<file path="src/rtl/mem_arbiter_pkg.sv">
// Shared definitions for the instruction-fetch / data-port RAM arbiter:
// default geometry, owner FSM encodings and the address range check.
package mem_arbiter_pkg;

    localparam int unsigned DEF_ADDR_W       = 15;
    localparam int unsigned DEF_STARVE_LIMIT = 4;

    // Read-owner FSM encodings; the state names which port gets the
    // read data returning from the RAM in the following cycle.
    localparam logic [1:0] ST_IDLE  = 2'b00;
    localparam logic [1:0] ST_RD_IF = 2'b01;
    localparam logic [1:0] ST_RD_D  = 2'b10;

    // True when the byte address has set bits above the RAM word-address range.
    function automatic logic addr_oob(input logic [31:0] addr, input int unsigned aw);
        return (addr >> (aw + 32'd2)) != 32'd0;
    endfunction

endpackage

</file>
<file path="src/rtl/mem_arbiter_if.sv">
// Bundle of the fetch port, the data port and the single-port RAM side.
// master = requesters plus RAM model, slave = the arbiter.
interface mem_arbiter_if
    import mem_arbiter_pkg::*;
#(
    parameter int unsigned ADDR_W = DEF_ADDR_W
) ();

    logic              if_req;
    logic [31:0]       if_addr;
    logic              if_gnt;
    logic              if_rvalid;
    logic [31:0]       if_rdata;

    logic              d_req;
    logic              d_we;
    logic [3:0]        d_be;
    logic [31:0]       d_addr;
    logic [31:0]       d_wdata;
    logic              d_gnt;
    logic              d_rvalid;
    logic [31:0]       d_rdata;

    logic [3:0]        mem_wen;
    logic [ADDR_W-1:0] mem_addr;
    logic [31:0]       mem_wdata;
    logic [31:0]       mem_rdata;

    modport master (
        output if_req, if_addr, d_req, d_we, d_be, d_addr, d_wdata, mem_rdata,
        input  if_gnt, if_rvalid, if_rdata, d_gnt, d_rvalid, d_rdata,
               mem_wen, mem_addr, mem_wdata
    );

    modport slave (
        input  if_req, if_addr, d_req, d_we, d_be, d_addr, d_wdata, mem_rdata,
        output if_gnt, if_rvalid, if_rdata, d_gnt, d_rvalid, d_rdata,
               mem_wen, mem_addr, mem_wdata
    );

endinterface

</file>
<file path="src/rtl/mem_arbiter.sv">
// Two-port arbiter in front of a single-port RAM with one-cycle read latency.
// Data port has priority; a saturating starve counter lets a waiting fetch
// through after STARVE_LIMIT consecutive data grants. Grants are combinational
// so a new access can be issued every cycle.
module mem_arbiter
    import mem_arbiter_pkg::*;
#(
    parameter int unsigned ADDR_W       = DEF_ADDR_W,
    parameter int unsigned STARVE_LIMIT = DEF_STARVE_LIMIT
) (
    input logic          clk,
    input logic          reset,
    mem_arbiter_if.slave bus
);

    localparam int unsigned     CNT_W   = (STARVE_LIMIT < 1) ? 1 : $clog2(STARVE_LIMIT + 1);
    localparam logic [CNT_W-1:0] CNT_MAX = CNT_W'(STARVE_LIMIT);

    logic [1:0]       state_q;
    logic [1:0]       state_d;
    logic [CNT_W-1:0] starve_q;
    logic             rd_oob_q;
    logic [31:0]      if_rdata_q;
    logic [31:0]      d_rdata_q;

    logic             fetch_wins;
    logic             if_gnt;
    logic             d_gnt;
    logic [31:0]      sel_addr;
    logic             sel_oob;
    logic             if_rv;
    logic             d_rv;
    logic [31:0]      rd_data;

    // Arbitration: data first unless the fetch port has hit its starve limit.
    always_comb begin
        fetch_wins = bus.if_req && (!bus.d_req || starve_q == CNT_MAX);
        if_gnt     = !reset && fetch_wins;
        d_gnt      = !reset && bus.d_req && !fetch_wins;
        sel_addr   = if_gnt ? bus.if_addr : bus.d_addr;
        sel_oob    = addr_oob(sel_addr, ADDR_W);
        state_d    = ST_IDLE;
        if (if_gnt) begin
            state_d = ST_RD_IF;
        end else if (d_gnt && !bus.d_we) begin
            state_d = ST_RD_D;
        end
    end

    // RAM request side: address/write strobes only for a granted access.
    always_comb begin
        bus.if_gnt    = if_gnt;
        bus.d_gnt     = d_gnt;
        bus.mem_addr  = '0;
        bus.mem_wen   = '0;
        bus.mem_wdata = '0;
        if (if_gnt || d_gnt) begin
            bus.mem_addr = sel_addr[ADDR_W+1:2];
        end
        if (d_gnt && bus.d_we) begin
            bus.mem_wdata = bus.d_wdata;
            if (!sel_oob) begin
                bus.mem_wen = bus.d_be;
            end
        end
    end

    // Read return: RAM data is routed straight to the owner in the cycle it
    // arrives; the registered copy only serves as the hold value afterwards.
    always_comb begin
        if_rv         = (state_q == ST_RD_IF) && !reset;
        d_rv          = (state_q == ST_RD_D) && !reset;
        rd_data       = rd_oob_q ? '0 : bus.mem_rdata;
        bus.if_rvalid = if_rv;
        bus.d_rvalid  = d_rv;
        bus.if_rdata  = if_rv ? rd_data : if_rdata_q;
        bus.d_rdata   = d_rv ? rd_data : d_rdata_q;
    end

    // Owner FSM, starve counter and read-data hold registers.
    always_ff @(posedge clk) begin
        if (reset) begin
            state_q    <= ST_IDLE;
            starve_q   <= '0;
            rd_oob_q   <= 1'b0;
            if_rdata_q <= '0;
            d_rdata_q  <= '0;
        end else begin
            state_q    <= state_d;
            rd_oob_q   <= sel_oob;
            if_rdata_q <= bus.if_rdata;
            d_rdata_q  <= bus.d_rdata;
            if (!bus.if_req || if_gnt) begin
                starve_q <= '0;
            end else if (d_gnt && starve_q != CNT_MAX) begin
                starve_q <= starve_q + CNT_W'(1);
            end
        end
    end

endmodule

</file>
<file path="src/flat_wrapper.sv">
// flat-port wrapper written by rule: the top's interface ports become plain ports
module mem_arbiter_flat import mem_arbiter_pkg::*;
#(
    parameter int unsigned ADDR_W       = DEF_ADDR_W,
    parameter int unsigned STARVE_LIMIT = DEF_STARVE_LIMIT
)
  (clk, reset, bus_if_req, bus_if_addr, bus_d_req, bus_d_we, bus_d_be, bus_d_addr, bus_d_wdata, bus_mem_rdata, bus_if_gnt, bus_if_rvalid, bus_if_rdata, bus_d_gnt, bus_d_rvalid, bus_d_rdata, bus_mem_wen, bus_mem_addr, bus_mem_wdata);
  mem_arbiter_if #(.ADDR_W(ADDR_W)) bus_i ();
  input logic clk;
  input logic reset;
  input wire logic [$bits(bus_i.if_req)-1:0] bus_if_req;
  input wire logic [$bits(bus_i.if_addr)-1:0] bus_if_addr;
  input wire logic [$bits(bus_i.d_req)-1:0] bus_d_req;
  input wire logic [$bits(bus_i.d_we)-1:0] bus_d_we;
  input wire logic [$bits(bus_i.d_be)-1:0] bus_d_be;
  input wire logic [$bits(bus_i.d_addr)-1:0] bus_d_addr;
  input wire logic [$bits(bus_i.d_wdata)-1:0] bus_d_wdata;
  input wire logic [$bits(bus_i.mem_rdata)-1:0] bus_mem_rdata;
  output wire logic [$bits(bus_i.if_gnt)-1:0] bus_if_gnt;
  output wire logic [$bits(bus_i.if_rvalid)-1:0] bus_if_rvalid;
  output wire logic [$bits(bus_i.if_rdata)-1:0] bus_if_rdata;
  output wire logic [$bits(bus_i.d_gnt)-1:0] bus_d_gnt;
  output wire logic [$bits(bus_i.d_rvalid)-1:0] bus_d_rvalid;
  output wire logic [$bits(bus_i.d_rdata)-1:0] bus_d_rdata;
  output wire logic [$bits(bus_i.mem_wen)-1:0] bus_mem_wen;
  output wire logic [$bits(bus_i.mem_addr)-1:0] bus_mem_addr;
  output wire logic [$bits(bus_i.mem_wdata)-1:0] bus_mem_wdata;
  assign bus_i.if_req = bus_if_req;
  assign bus_i.if_addr = bus_if_addr;
  assign bus_i.d_req = bus_d_req;
  assign bus_i.d_we = bus_d_we;
  assign bus_i.d_be = bus_d_be;
  assign bus_i.d_addr = bus_d_addr;
  assign bus_i.d_wdata = bus_d_wdata;
  assign bus_i.mem_rdata = bus_mem_rdata;
  assign bus_if_gnt = bus_i.if_gnt;
  assign bus_if_rvalid = bus_i.if_rvalid;
  assign bus_if_rdata = bus_i.if_rdata;
  assign bus_d_gnt = bus_i.d_gnt;
  assign bus_d_rvalid = bus_i.d_rvalid;
  assign bus_d_rdata = bus_i.d_rdata;
  assign bus_mem_wen = bus_i.mem_wen;
  assign bus_mem_addr = bus_i.mem_addr;
  assign bus_mem_wdata = bus_i.mem_wdata;
  mem_arbiter #(.ADDR_W(ADDR_W), .STARVE_LIMIT(STARVE_LIMIT)) u_core (.clk(clk), .reset(reset), .bus(bus_i));
endmodule
</file>
<file path="config.mk">
export PLATFORM = ihp-sg13g2
export DESIGN_NAME = mem_arbiter_flat
export DESIGN_NICKNAME = d
export VERILOG_FILES = /design/src/rtl/mem_arbiter_pkg.sv /design/src/rtl/mem_arbiter_if.sv /design/src/rtl/mem_arbiter.sv /design/src/flat_wrapper.sv
export SDC_FILE = /design/constraint.sdc
export NUM_CORES = 1
export LEC_CHECK = 0
export BUFFER_PORTS_ARGS = -buffer_cell sg13g2_buf_4
export CORE_ASPECT_RATIO = 0.75
export CORE_UTILIZATION = 50
export CTS_CLUSTER_SIZE = 4
export DETAILED_ROUTE_END_ITERATION = 6
export GPL_TIMING_DRIVEN = 0
export PLACE_DENSITY = 0.95
export SYNTH_ARGS = -nofsm -noshare
export SYNTH_HDL_FRONTEND = slang
export SYNTH_SLANG_ARGS = --single-unit
export TNS_END_PERCENT = 50
</file>
<file path="constraint.sdc">
create_clock -name clk -period 2.3 [get_ports clk]
set_input_delay 0 -clock clk [delete_from_list [all_inputs] [get_ports clk]]
set_output_delay 0 -clock clk [all_outputs]
set_load 0.01 [all_outputs]
</file>
<file path="ihp-sg13g2_excerpts/config.mk">
# Excerpt of ihp-sg13g2/config.mk
# The design's config.mk overrides what is set with ?=.
export DONT_USE_CELLS += \
sg13g2_lgcp_1 \
sg13g2_sighold \
sg13g2_slgcp_1 \
sg13g2_dfrbp_2
export IO_PLACER_V ?= Metal2
export IO_PLACER_H ?= Metal3
export MIN_ROUTING_LAYER    ?= Metal2
export MAX_ROUTING_LAYER    ?= Metal5
</file>
<file path="ihp-sg13g2_excerpts/tech.lef">
# Excerpt of ihp-sg13g2/lef/sg13g2_tech.lef
LAYER Metal2
  TYPE ROUTING ;
  DIRECTION VERTICAL ;
  PITCH 0.48 ;
  WIDTH 0.20 ;
END Metal2
LAYER Metal3
  TYPE ROUTING ;
  DIRECTION HORIZONTAL ;
  PITCH 0.42 ;
  WIDTH 0.20 ;
END Metal3
LAYER Metal4
  TYPE ROUTING ;
  DIRECTION VERTICAL ;
  PITCH 0.48 ;
  WIDTH 0.20 ;
END Metal4
LAYER Metal5
  TYPE ROUTING ;
  DIRECTION HORIZONTAL ;
  PITCH 0.42 ;
  WIDTH 0.20 ;
END Metal5
# Excerpt of ihp-sg13g2/lef/sg13g2_stdcell.lef
SITE CoreSite
  CLASS CORE ;
  SIZE 0.48 BY 3.78 ;
END CoreSite
</file>
<file path="ihp-sg13g2_excerpts/setRC.tcl">
# Excerpt of ihp-sg13g2/setRC.tcl
# Resistance in kohm and capacitance in pF, per um of wire. Final timing uses extracted values instead.
set_layer_rc -layer Metal2 -resistance 2.53519E-03 -capacitance 1.69121E-04
set_layer_rc -layer Metal3 -resistance 1.54329E-03 -capacitance 1.82832E-04
set_layer_rc -layer Metal4 -resistance 6.31424E-04 -capacitance 1.66454E-04
set_layer_rc -layer Metal5 -resistance 6.84051E-04 -capacitance 8.57431E-05
set_wire_rc -signal -resistance 2.07259E-03 -capacitance 1.73072E-04
set_wire_rc -clock -resistance 2.48603E-03 -capacitance 1.44812E-04
</file>
<file path="ihp-sg13g2_excerpts/cells.lib">
/* Excerpt of the cell library that the flow read, with its values unchanged. Cells: for some kinds
   of gate, the type with the most instances after synthesis (run 1). Some cells of the worst setup
   path after layout (run 1) are included. Delay tables are given for some arcs of that path, cut to
   the rows and columns near its slews and loads. The other tables are samples, cut to their first
   index points. Everything else is left out. */
/* ihp-sg13g2/lib/sg13g2_stdcell_typ_1p20V_25C.lib */
library (sg13g2_stdcell_typ_1p20V_25C) {
  delay_model : table_lookup;
  capacitive_load_unit (1,pf);
  leakage_power_unit : "1pW";
  time_unit : "1ns";
  voltage_unit : "1V";
  nom_temperature : 25;
  nom_voltage : 1.2;
  operating_conditions (sg13g2_stdcell_typ_1p20V_25C) {
    process : 1;
    temperature : 25;
    voltage : 1.2;
  }
  lu_table_template (TIMING_DELAY_7x7ds1) {
    variable_1 : input_net_transition;
    variable_2 : total_output_net_capacitance;
  }
  power_lut_template (passive_POWER_7x1ds1) {
    variable_1 : input_transition_time;
  }
  cell (sg13g2_and2_1) {
    area : 9.072;
    cell_leakage_power : 137.61;
    pin (X) {
      direction : "output";
      function : "(A*B)";
    }
    pin (A) {
      direction : "input";
      capacitance : 0.00254256;
      rise_capacitance : 0.00254437;
      fall_capacitance : 0.00254074;
    }
    pin (B) {
      direction : "input";
      capacitance : 0.00253612;
      rise_capacitance : 0.0025895;
      fall_capacitance : 0.00248274;
    }
  }
  cell (sg13g2_buf_8) {
    area : 23.5872;
    pin (X) {
      direction : "output";
      function : "A";
      timing () {
        related_pin : "A";
        timing_sense : positive_unate;
        timing_type : combinational;
        cell_rise (TIMING_DELAY_7x7ds1) {
          index_1 ("0.3294, 0.6408");
          index_2 ("0.001, 0.1872");
          values ( \
            "0.153844, 0.234287", \
            "0.202884, 0.292883" \
          );
        }
      }
    }
    pin (A) {
      direction : "input";
      capacitance : 0.00856578;
      rise_capacitance : 0.00870885;
      fall_capacitance : 0.00842272;
    }
  }
  cell (sg13g2_dfrbpq_1) {
    area : 48.9888;
    cell_leakage_power : 510.516;
    pin (Q) {
      direction : "output";
      function : "IQ";
      timing () {
        related_pin : "CLK";
        timing_sense : non_unate;
        timing_type : rising_edge;
        cell_rise (TIMING_DELAY_7x7ds1) {
          index_1 ("0.0186, 0.0966");
          index_2 ("0.001, 0.0234");
          values ( \
            "0.156312, 0.221556", \
            "0.193883, 0.259702" \
          );
        }
      }
    }
    pin (CLK) {
      direction : "input";
      capacitance : 0.00276968;
      rise_capacitance : 0.00296935;
      fall_capacitance : 0.00253673;
      internal_power () {
        rise_power (passive_POWER_7x1ds1) {
          index_1 ("0.0186, 0.0966");
          values ( \
            "0.0110468, 0.0106605" \
          );
        }
      }
    }
    pin (D) {
      direction : "input";
      capacitance : 0.00141962;
      rise_capacitance : 0.00140953;
      fall_capacitance : 0.00142972;
    }
    pin (RESET_B) {
      direction : "input";
      capacitance : 0.00508666;
      rise_capacitance : 0.00509659;
      fall_capacitance : 0.00507838;
    }
    ff (IQ,IQN) {
      clear : "RESET_B'";
      clocked_on : "CLK";
      next_state : "D";
    }
  }
  cell (sg13g2_inv_4) {
    area : 10.8864;
    pin (Y) {
      direction : "output";
      function : "!(A)";
      timing () {
        related_pin : "A";
        timing_sense : negative_unate;
        timing_type : combinational;
        cell_fall (TIMING_DELAY_7x7ds1) {
          index_1 ("0.0186, 0.0966");
          index_2 ("0.001, 0.0936, 0.156");
          values ( \
            "0.0162646, 0.0721143, 0.106943", \
            "0.0319803, 0.117677, 0.155566" \
          );
        }
      }
    }
    pin (A) {
      direction : "input";
      capacitance : 0.0112211;
      rise_capacitance : 0.0114223;
      fall_capacitance : 0.0110198;
    }
  }
  cell (sg13g2_mux2_1) {
    area : 18.144;
    cell_leakage_power : 246.339;
    pin (X) {
      direction : "output";
      function : "(!S*A0)+(S*A1)";
    }
    pin (A0) {
      direction : "input";
      capacitance : 0.00278055;
      rise_capacitance : 0.00282301;
      fall_capacitance : 0.00273808;
    }
    pin (A1) {
      direction : "input";
      capacitance : 0.00288461;
      rise_capacitance : 0.0029269;
      fall_capacitance : 0.00284232;
    }
    pin (S) {
      direction : "input";
      capacitance : 0.00505031;
      rise_capacitance : 0.00509659;
      fall_capacitance : 0.00500403;
    }
  }
  cell (sg13g2_nor3_2) {
    area : 16.3296;
    pin (Y) {
      direction : "output";
      function : "!(A+B+C)";
      timing () {
        related_pin : "B";
        timing_sense : negative_unate;
        timing_type : combinational;
        cell_rise (TIMING_DELAY_7x7ds1) {
          index_1 ("0.0186, 0.0966, 0.174");
          index_2 ("0.0468, 0.078, 0.1296");
          values ( \
            "0.269395, 0.406645, 0.633352", \
            "0.298488, 0.43628, 0.663492", \
            "0.324675, 0.46273, 0.689967" \
          );
        }
      }
    }
    pin (A) {
      direction : "input";
      capacitance : 0.00575969;
      rise_capacitance : 0.00569391;
      fall_capacitance : 0.00582547;
    }
    pin (B) {
      direction : "input";
      capacitance : 0.0057518;
      rise_capacitance : 0.00575015;
      fall_capacitance : 0.00575344;
    }
    pin (C) {
      direction : "input";
      capacitance : 0.00557185;
      rise_capacitance : 0.00574315;
      fall_capacitance : 0.00540054;
    }
  }
}
</file>
* Word-level counts from Yosys, hierarchy flattened
Cells that the tools add are included.
Cells by class: mux-type cells 10, reductions and logical operators 20, add/sub/neg operators 1, equality and inequality tests 4
Operators with widths (number):
- $mux W32 | 5
- $reduce_bool A32 Y1 | 1
- $mux W15 | 1
- $logic_and A1 B1 Y1 | 9
- $mux W4 | 2
- $logic_not A1 Y1 | 5
- $reduce_or A2 Y1 | 2
- $add A3 B1 Y3 const B | 1
- $eq A3 B3 Y1 const B | 1
- $logic_or A1 B1 Y1 | 3
- $ne A3 B3 Y1 const B | 1
- $eq A2 B1 Y1 const B | 1
- $eq A2 B2 Y1 const B | 1
- $mux W2 | 1
- $mux W1 | 1
Storage, ports and cells: input port bits 137, output and inout bits 119, logic and storage cells 41, register bits after elaboration 70

* Logic depth before layout (Yosys ltp)
Gate-level depths: netlist (run 1).
word-level depth 8, depth in mapped cells 7

* Least setup slack after synthesis (run 1)
No wires, ideal clock.
path type register -> register, start register u_core.state_q[0], end register u_core.if_rdata_q[26], buffers on the path 1, library setup time 117 ps, setup slack 1291 ps, arrival time 892 ps, data required time 2183 ps, cell stages (with the launch flop) 6, cells stage by stage dfrbpq_1 inv_4 nor3_2 buf_8 mux2_2 and2_1
On the way: cells in the longest elaborated chain, start to end 3
RTL lines:
- from (decl) | RTL line mem_arbiter.sv:19 | logic [1:0] state_q;
- from (signal assigned) | RTL line mem_arbiter.sv:89 | state_q <= state_d;
- $eq A2 B1 Y1 | RTL line mem_arbiter.sv:71 | if_rv = (state_q == ST_RD_IF) && !reset;
- $logic_and A1 B1 Y1 | RTL line mem_arbiter.sv:71
- via bus_if_rvalid | RTL line flat_wrapper.sv:20 | output wire logic [$bits(bus_i.if_rvalid)-1:0] bus_if_rvalid;
- $mux W32 | RTL line mem_arbiter.sv:76 | bus.if_rdata = if_rv ? rd_data : if_rdata_q;
- via bus_if_rdata[26] | RTL line flat_wrapper.sv:21 | output wire logic [$bits(bus_i.if_rdata)-1:0] bus_if_rdata;
- to (signal assigned) | RTL line mem_arbiter.sv:91 | if_rdata_q <= bus.if_rdata;
- to (decl) | RTL line mem_arbiter.sv:23 | logic [31:0] if_rdata_q;
The timed path passes the listed nets, and every way through them passes these cells. A chain may end at the register's enable or synchronous reset.

* Worst setup path after layout (run 1)
start register u_core.state_q[0], end output port bus_if_rdata[15]
On the way: cells in the longest elaborated chain, start to end 3
RTL lines (RTL line):
- $eq A2 B1 Y1 | mem_arbiter.sv:71
- $logic_and A1 B1 Y1 | mem_arbiter.sv:71
- $mux W32 | mem_arbiter.sv:76
- to (decl) | flat_wrapper.sv:21
No other way between the ends.

* Use of the excerpt's cells after synthesis (run 1)
Cells by type:
- and2_1 | number 111, total area 1007.0 µm²
- dfrbpq_1 | number 70, total area 3429.2 µm²
- mux2_1 | number 47, total area 852.8 µm²
- buf_8 | number 9, total area 212.3 µm²
- nor3_2 | number 1, total area 16.3 µm²
- inv_4 | number 1, total area 10.9 µm²
- other types (22) | number 126, total area 1536.8 µm²
- all cells | number 365, total area 7065.3 µm²

* Slew, load and delay along the final worst setup path (run 1)
Loads are pin plus wire capacitance. Wire resistance can move a delay away from a plain table lookup.
Start of the path: path type register -> output, clock arrival at the launching flip-flop 0.3270 ns
Arc by arc:
- dfrbpq_1 | pins CLK->Q, transitions rise->rise, wire delay to the input 0.0000 ns, input slew 0.0326 ns, load capacitance 0.0133 pF, arc delay 0.1990 ns
- inv_4 | pins A->Y, transitions rise->fall, wire delay to the input 0.0001 ns, input slew 0.0628 ns, load capacitance 0.0114 pF, arc delay 0.0333 ns
- nor3_2 | pins B->Y, transitions fall->rise, wire delay to the input 0.0001 ns, input slew 0.0218 ns, load capacitance 0.0587 pF, arc delay 0.3222 ns
- buf_8 | pins A->X, transitions rise->rise, wire delay to the input 0.0010 ns, input slew 0.3877 ns, load capacitance 0.0239 pF, arc delay 0.1731 ns
- buf_1 | pins A->X, transitions rise->rise, wire delay to the input 0.0003 ns, input slew 0.0416 ns, load capacitance 0.0619 pF, arc delay 0.2324 ns
- mux2_2 | pins S->X, transitions rise->fall, wire delay to the input 0.0004 ns, input slew 0.2560 ns, load capacitance 0.0154 pF, arc delay 0.2554 ns
- buf_4 | pins A->X, transitions fall->fall, wire delay to the input 0.0002 ns, input slew 0.0534 ns, load capacitance 0.0125 pF, arc delay 0.0871 ns
End of the path: arrival time 1.6317 ns, data required time 2.3000 ns, setup slack 0.6683 ns

==> reports/metrics.cfg, run 1 <==
[run_status]
status=complete, but fails checks
failed_checks=fanout limit

[pwr]
switching_share_pct=16.9
internal_power_mw=2.44
pwr-share-comb_pct=12.7
p_per_area_nw_per_um2=247
total_power_mw=2.93
switchingPower_mw=0.497
ir_worst_vdd_uv=3710
pwr-share-seq_pct=56.9
p_leak_nw=237
power_frac_clock_pct=30.4

[setup_path]
worstSetupEndpointType=primary output
crit_required_ps=2300
r2r_setup_slack_ps=880
max_stage_delay_ps=320
worstSetupStartpointType=flip-flop
arrival_ps=1630
crit_path_cell_trace=inv_4, nor3_2, buf_8, buf_1, mux2_2, buf_4
path_class=reg2out
crit_path_max_fanout=8
slowest_stage=nor3_2

[synth]
ys_types=28
synth.avg_cell_area_um2=19.4
netlist_instances=365
synth-seq-cells=70
yosysWarningCount=1
synth_area_um2=7070
seq_area_frac_synth_pct=48.5

[timing]
fanout_violations=1
min_period_over_period_pct=70.9
setup_viol=0
grt_setup_unrepaired=no
holdWs_ps=36.3
max_slew_margin_pct=84.5
worstMarginPinSlew_ps=388
hold_violations=0
slew_violations=0
min_period_ps=1630
finalSetupTns_ps=0
final.setup_skew_ps=5.98
fmax_ghz=0.613

[global_routing]
grt.busiest_layer=Metal2
grt_pass1_vias=4112
antenna_found_initial=0
grt_pass1_wl_um=33500
grt_use_total_pct=13.0
gr-usage-metal2_pct=31.9
globalRouteOverflowTotal=0
use_metal3_pct=20.5
grt_max_degree=17
use_metal4_pct=0.557

[cts]
cts_buffer_depth=2
clk_latency_ps=330
cts_tree=built
clk_pin_slew_ps=30
cts_setup_buffers=0
numCtsBuffers=17
htreeDepth=4
root_buffer=buf_4
cts.sinks=70

[routing]
first_pass_iters=4
wirelength_um=23200
wl_per_cell_um=31.5
remaining_drc_errors=0
ant_nets=0
first_iter_violations=213
vias=3799
viasPerCell=5.15

[layout]
syn_to_final_growth_pct=67.9
drive_gt1_share_pct=43.3
fin_nets=866
instances_no_fill=737
diodes=0

[placed_design]
dp.cells=706
place.gp.congestion=0.721
place_hpwl_um=19700
portBuffers=251

[job]
maxCapViolCount=0

[die]
dieWidth_um=172
num_rows=26
core-area_um2=13400
die-area_um2=23800
ios=256
initial_utilization_pct=52.6
tapCellCount=0
die_y_um=138

[worst_hold_path]
min_path_type=in2reg

-- power groups by stage --
| stage | clock network, mW | registers [mW] | logic, mW |
|---|---|---|---|
| after global placement | 0 | 1.68 | 0.344 |
| after global routing | 0.954 | 1.67 | 0.396 |
| after detailed placement | 0 | 1.69 | 0.363 |
| after CTS | 0.902 | 1.67 | 0.369 |
| final | 0.891 | 1.67 | 0.373 |
| after floorplan | 0 | 1.68 | 0.139 |
-- worst paths after layout --
check / from / end / cells after the start
min: bus_mem_rdata[1] / u_core.d_rdata_q[1] / 4
max reg2reg: u_core.state_q[0] / u_core.if_rdata_q[15] / 6
max: u_core.state_q[0] / bus_if_rdata[15] / 6
min reg2reg: u_core.starve_q[0] / u_core.starve_q[0] / 1
-- metrics by stage --
step	setup slack, ps	area (µm²)	util (%)
2_1_floorplan	1290	7570	-
3_3_place_gp	1190	11200	83.4
3_5_place_dp	894	11400	84.5
4_1_cts	647	11900	88.2
5_1_grt	550	11900	88.2
6_report	668	11900	88.2
-- state kept, by name, indices dropped and copies added (netlist names) --
| signal | flops |
|---|---|
| u_core.d_rdata_q | 32 |
| u_core.if_rdata_q | 32 |
| u_core.state_q | 2 |
| u_core.starve_q | 3 |
| u_core.rd_oob_q | 1 |
-- cells in the mapped netlist (all sizes together) --
library cell | instances | area share [%]
xnor2 | 1 | 0.21
dfrbpq | 70 | 49
nor4 | 6 | 0.92
mux2 | 79 | 21
nor3 | 4 | 0.62
and4 | 1 | 0.21
nand4 | 5 | 0.77
nor2b | 36 | 4.6
o21ai | 2 | 0.26
nor2 | 2 | 0.21
nand3 | 2 | 0.26
nand2 | 3 | 0.31
nand3b | 1 | 0.18
a21oi | 4 | 0.51
and3 | 3 | 0.54
and2 | 111 | 14
tiehi | 1 | 0.10
nand2b | 1 | 0.13
buf | 26 | 5.4
dlygate4sd2 | 1 | 0.21
inv | 5 | 0.46
a21o | 1 | 0.18
-- layer usage --
layer / share of wire [%] / up-vias / wire [µm]
Metal5: 0 / - / 0
Metal2: 52 / 1780 / 12200
Metal4: 2.3 / 0 / 534
Metal3: 45 / 85 / 10500
Metal1: - / 1934 / -
-- critical path, delay by kind of cell (launching register included) --
family                 cells  cell delay, ps
muxes                      1             260
DFF                        1             200
buffers and inverters      4             520
and+or+nand+nor            1             320
-- final cells by class --
cell class | count | area [µm²]
Clock inverter | 10 | 54.4
Buffer | 27 | 397
Fill cell | 410 | 1580
Clock buffer | 17 | 392
Sequential cell | 70 | 3430
Inverter | 5 | 32.7
Timing Repair Buffer | 276 | 3850
Multi-Input combinational cell | 262 | 3200
Tie cell | 70 | 508
-- cell usage in the layout, fill, tap and decap left out, drive strengths merged, types with 3 or more instances in the layout --
cell type and n:
buf 316, and2 111, mux2 79, dfrbpq 70
tiehi 70, nor2b 36, inv 15, nor4 6
nand4 5, a21oi 4, nor3 4, nand2 3
and3 3, dlygate4sd3 3
-- cell families (layout without fill, tap and decap cells) --
group                  Yosys count  after routing  share of synthesized area, %
XOR/XNOR                         1              1                         0.205
multiplexers                    79             79                          21.1
buffers and inverters           32            335                          6.09
flip-flops                      70             70                          48.5
AND/OR/NAND/NOR                175            175                          23.0
AO/OA/AOI/OAI                    7              7                         0.950
other                            1             70                         0.103
-- timing repair --
item,CTS,global route
endpoints found under the setup margin,0,0
endpoints found under the hold margin,5,0
hold buffers,3,0
gates resized for setup,0,0
Note: power is estimated with default switching activity, not from simulation.
==> inputs of run 2 (changes only) <==
CORE_UTILIZATION = 42   (was 50)
PLACE_DENSITY = 0.88   (was 0.95)
clock period = 1.5 ns   (was 2.3 ns; I/O delays follow)
==> run 2 against run 1 <==
The flow still finishes with violations (fanout limit). Cell count grew 0.81%. Via count down 3.6%. Sequential power grew 53%. Register-to-register slack worse by 620 ps. Core utilization decreased by 13 points. Count of clock-buffer cells in the layout unchanged. Highest routed layer unchanged.
==> reports/metrics.cfg, run 2 (synthesis results as in run 1) <==
[setup_path]
worstSetupEndpointType=primary output
critPathBufInv=5
crit_cells=9
crit_required_ps=1500
crit_path_cell_trace=nor2b_2, nand3b_1, buf_2, and3_1, buf_2, buf_4, buf_2, and2_1, buf_4
slowest_stage=dfrbpq_2
crit_path_max_fanout=8
cpMostUsedCell=buf_2
crit_family=buffers and inverters
worstSetupStartpointType=flip-flop
startpoint=u_core.starve_q[2]
max_stage_delay_ps=200
arrival_ps=1440
rr_startpoint=u_core.state_q[0]
rr_worst_depth=7
path_class=reg2out

[routing]
remaining_drc_errors=0
wl_metal3_um=10500
ant_nets=0
wl_per_cell_um=29.8
first_pass_iters=4
wl_metal4_um=129
viasPerCell=4.93
wirelength_um=22100
vias=3663
first_iter_violations=133
metal2Wirelength_um=11500

[die]
ios=256
num_rows=29
dieWidth_um=185
core-area_um2=16400
tapCellCount=0
initial_utilization_pct=43.2
die-area_um2=27200
die_y_um=147

[layout]
fin_nets=872
layout_common_cells=buf_4 (258), and2_1 (111), tiehi (70)
drive_gt1_share_pct=44.4
stdcell_area_um2=12300
syn_to_final_growth_pct=74.1
reg_top3=u_core.d_rdata_q (32), u_core.if_rdata_q (32), u_core.starve_q (3)
instances_no_fill=743
mostFrequentLayoutCell=buf_4
fin_util_pct=75.2
diodes=0

[global_routing]
grt_use_total_pct=11.0
grt_max_degree=17
antenna_found_initial=0
grt_pass1_vias=4144
grt_pass1_wl_um=32600
globalRouteOverflowTotal=0

[timing]
fanout_violations=1
min_period_over_period_pct=95.7
slew_violations=0
max_slew_margin_pct=89.5
min_period_ps=1440
fin_ws_ps=64.5
fmax_ghz=0.697
setup_viol=0
hold_violations=0
final.setup_skew_ps=4.92
worstMarginPinSlew_ps=262

[placed_design]
place.gp.congestion=0.713
dp.cells=706
portBuffers=251
post_dp_cell_area_um2=11400
place_hpwl_um=18600
dpl_worst_slack_ps=69.3

[pwr]
total_power_mw=5.41
p_per_area_nw_per_um2=440
p_leak_nw=387
ir_worst_vdd_uv=20300

[cts]
cts_buffer_depth=2
clk_pin_slew_ps=30
numCtsBuffers=17
cts.sinks=70
cts_tree=built
clk_latency_ps=290
root_buffer=buf_8
htreeDepth=4

[worst_hold_path]
min_path_type=in2reg
whs_path_depth=4
hold_start=reset

[run_status]
failed_checks=fanout limit
status=complete, but fails checks

[job]
maxCapViolCount=0

==> run 2: cell type report <==
| class | count | area (µm²) |
|---|---|---|
| fillers | 700 | 4070 |
| plain buffers | 27 | 397 |
| clock inverters | 10 | 54.4 |
| inverters | 5 | 32.7 |
| tie cells | 70 | 508 |
| clock buffers | 17 | 749 |
| repair buffers | 282 | 3920 |
| multi-input cells | 262 | 3200 |
| flip-flops and latches | 70 | 3430 |
==> run 2: per-layer routing <==
metal	GRT usage, %	up-vias	part of all wire (%)
Metal2	26.0	1680	52
Metal4	0	0	0.58
Metal1	-	1943	-
Metal5	0	-	0
Metal3	18.5	40	48
==> run 2: through the flow <==
step,TNS (ps),hold WS [ps]
after global placement,0,151
after detailed placement,0,167
after CTS,0,46.1
after global routing,-27.1,65.9
after floorplan,0,52.8
final,0,40.5
==> run 2: path summary, 6_finish.rpt <==
kind / endpoint / slack, ps
worst max-delay path: bus_mem_wdata[24] / 60
worst min-delay path: u_core.d_rdata_q[31] / 40
worst max register to register: u_core.d_rdata_q[10] / 260
worst min register to register: u_core.starve_q[0] / 300
==> run 2: repair_timing <==
item                                    in CTS  in global routing
gates resized for setup                      2                  8
pin swaps                                    1                  3
endpoints found under the setup margin      37                 38
endpoints found under the hold margin        4                  0
setup buffers                                3                  4
gates cloned                                 0                  0
hold buffers                                 2                  0
==> run 2: worst min-delay path, cell delays in order <==
cell	delay [ps]
buf_4	80
inv_1	60
buf_8	90
and2_1	60
==> run 2: power breakdown <==
| group | total, mW | switching (mW) | internal, mW |
|---|---|---|---|
| clock network | 2.28 | 0.669 | 1.61 |
| logic | 0.568 | 0.207 | 0.362 |
| registers | 2.56 | 0.00550 | 2.56 |
| total | 5.41 | 0.881 | 4.53 |
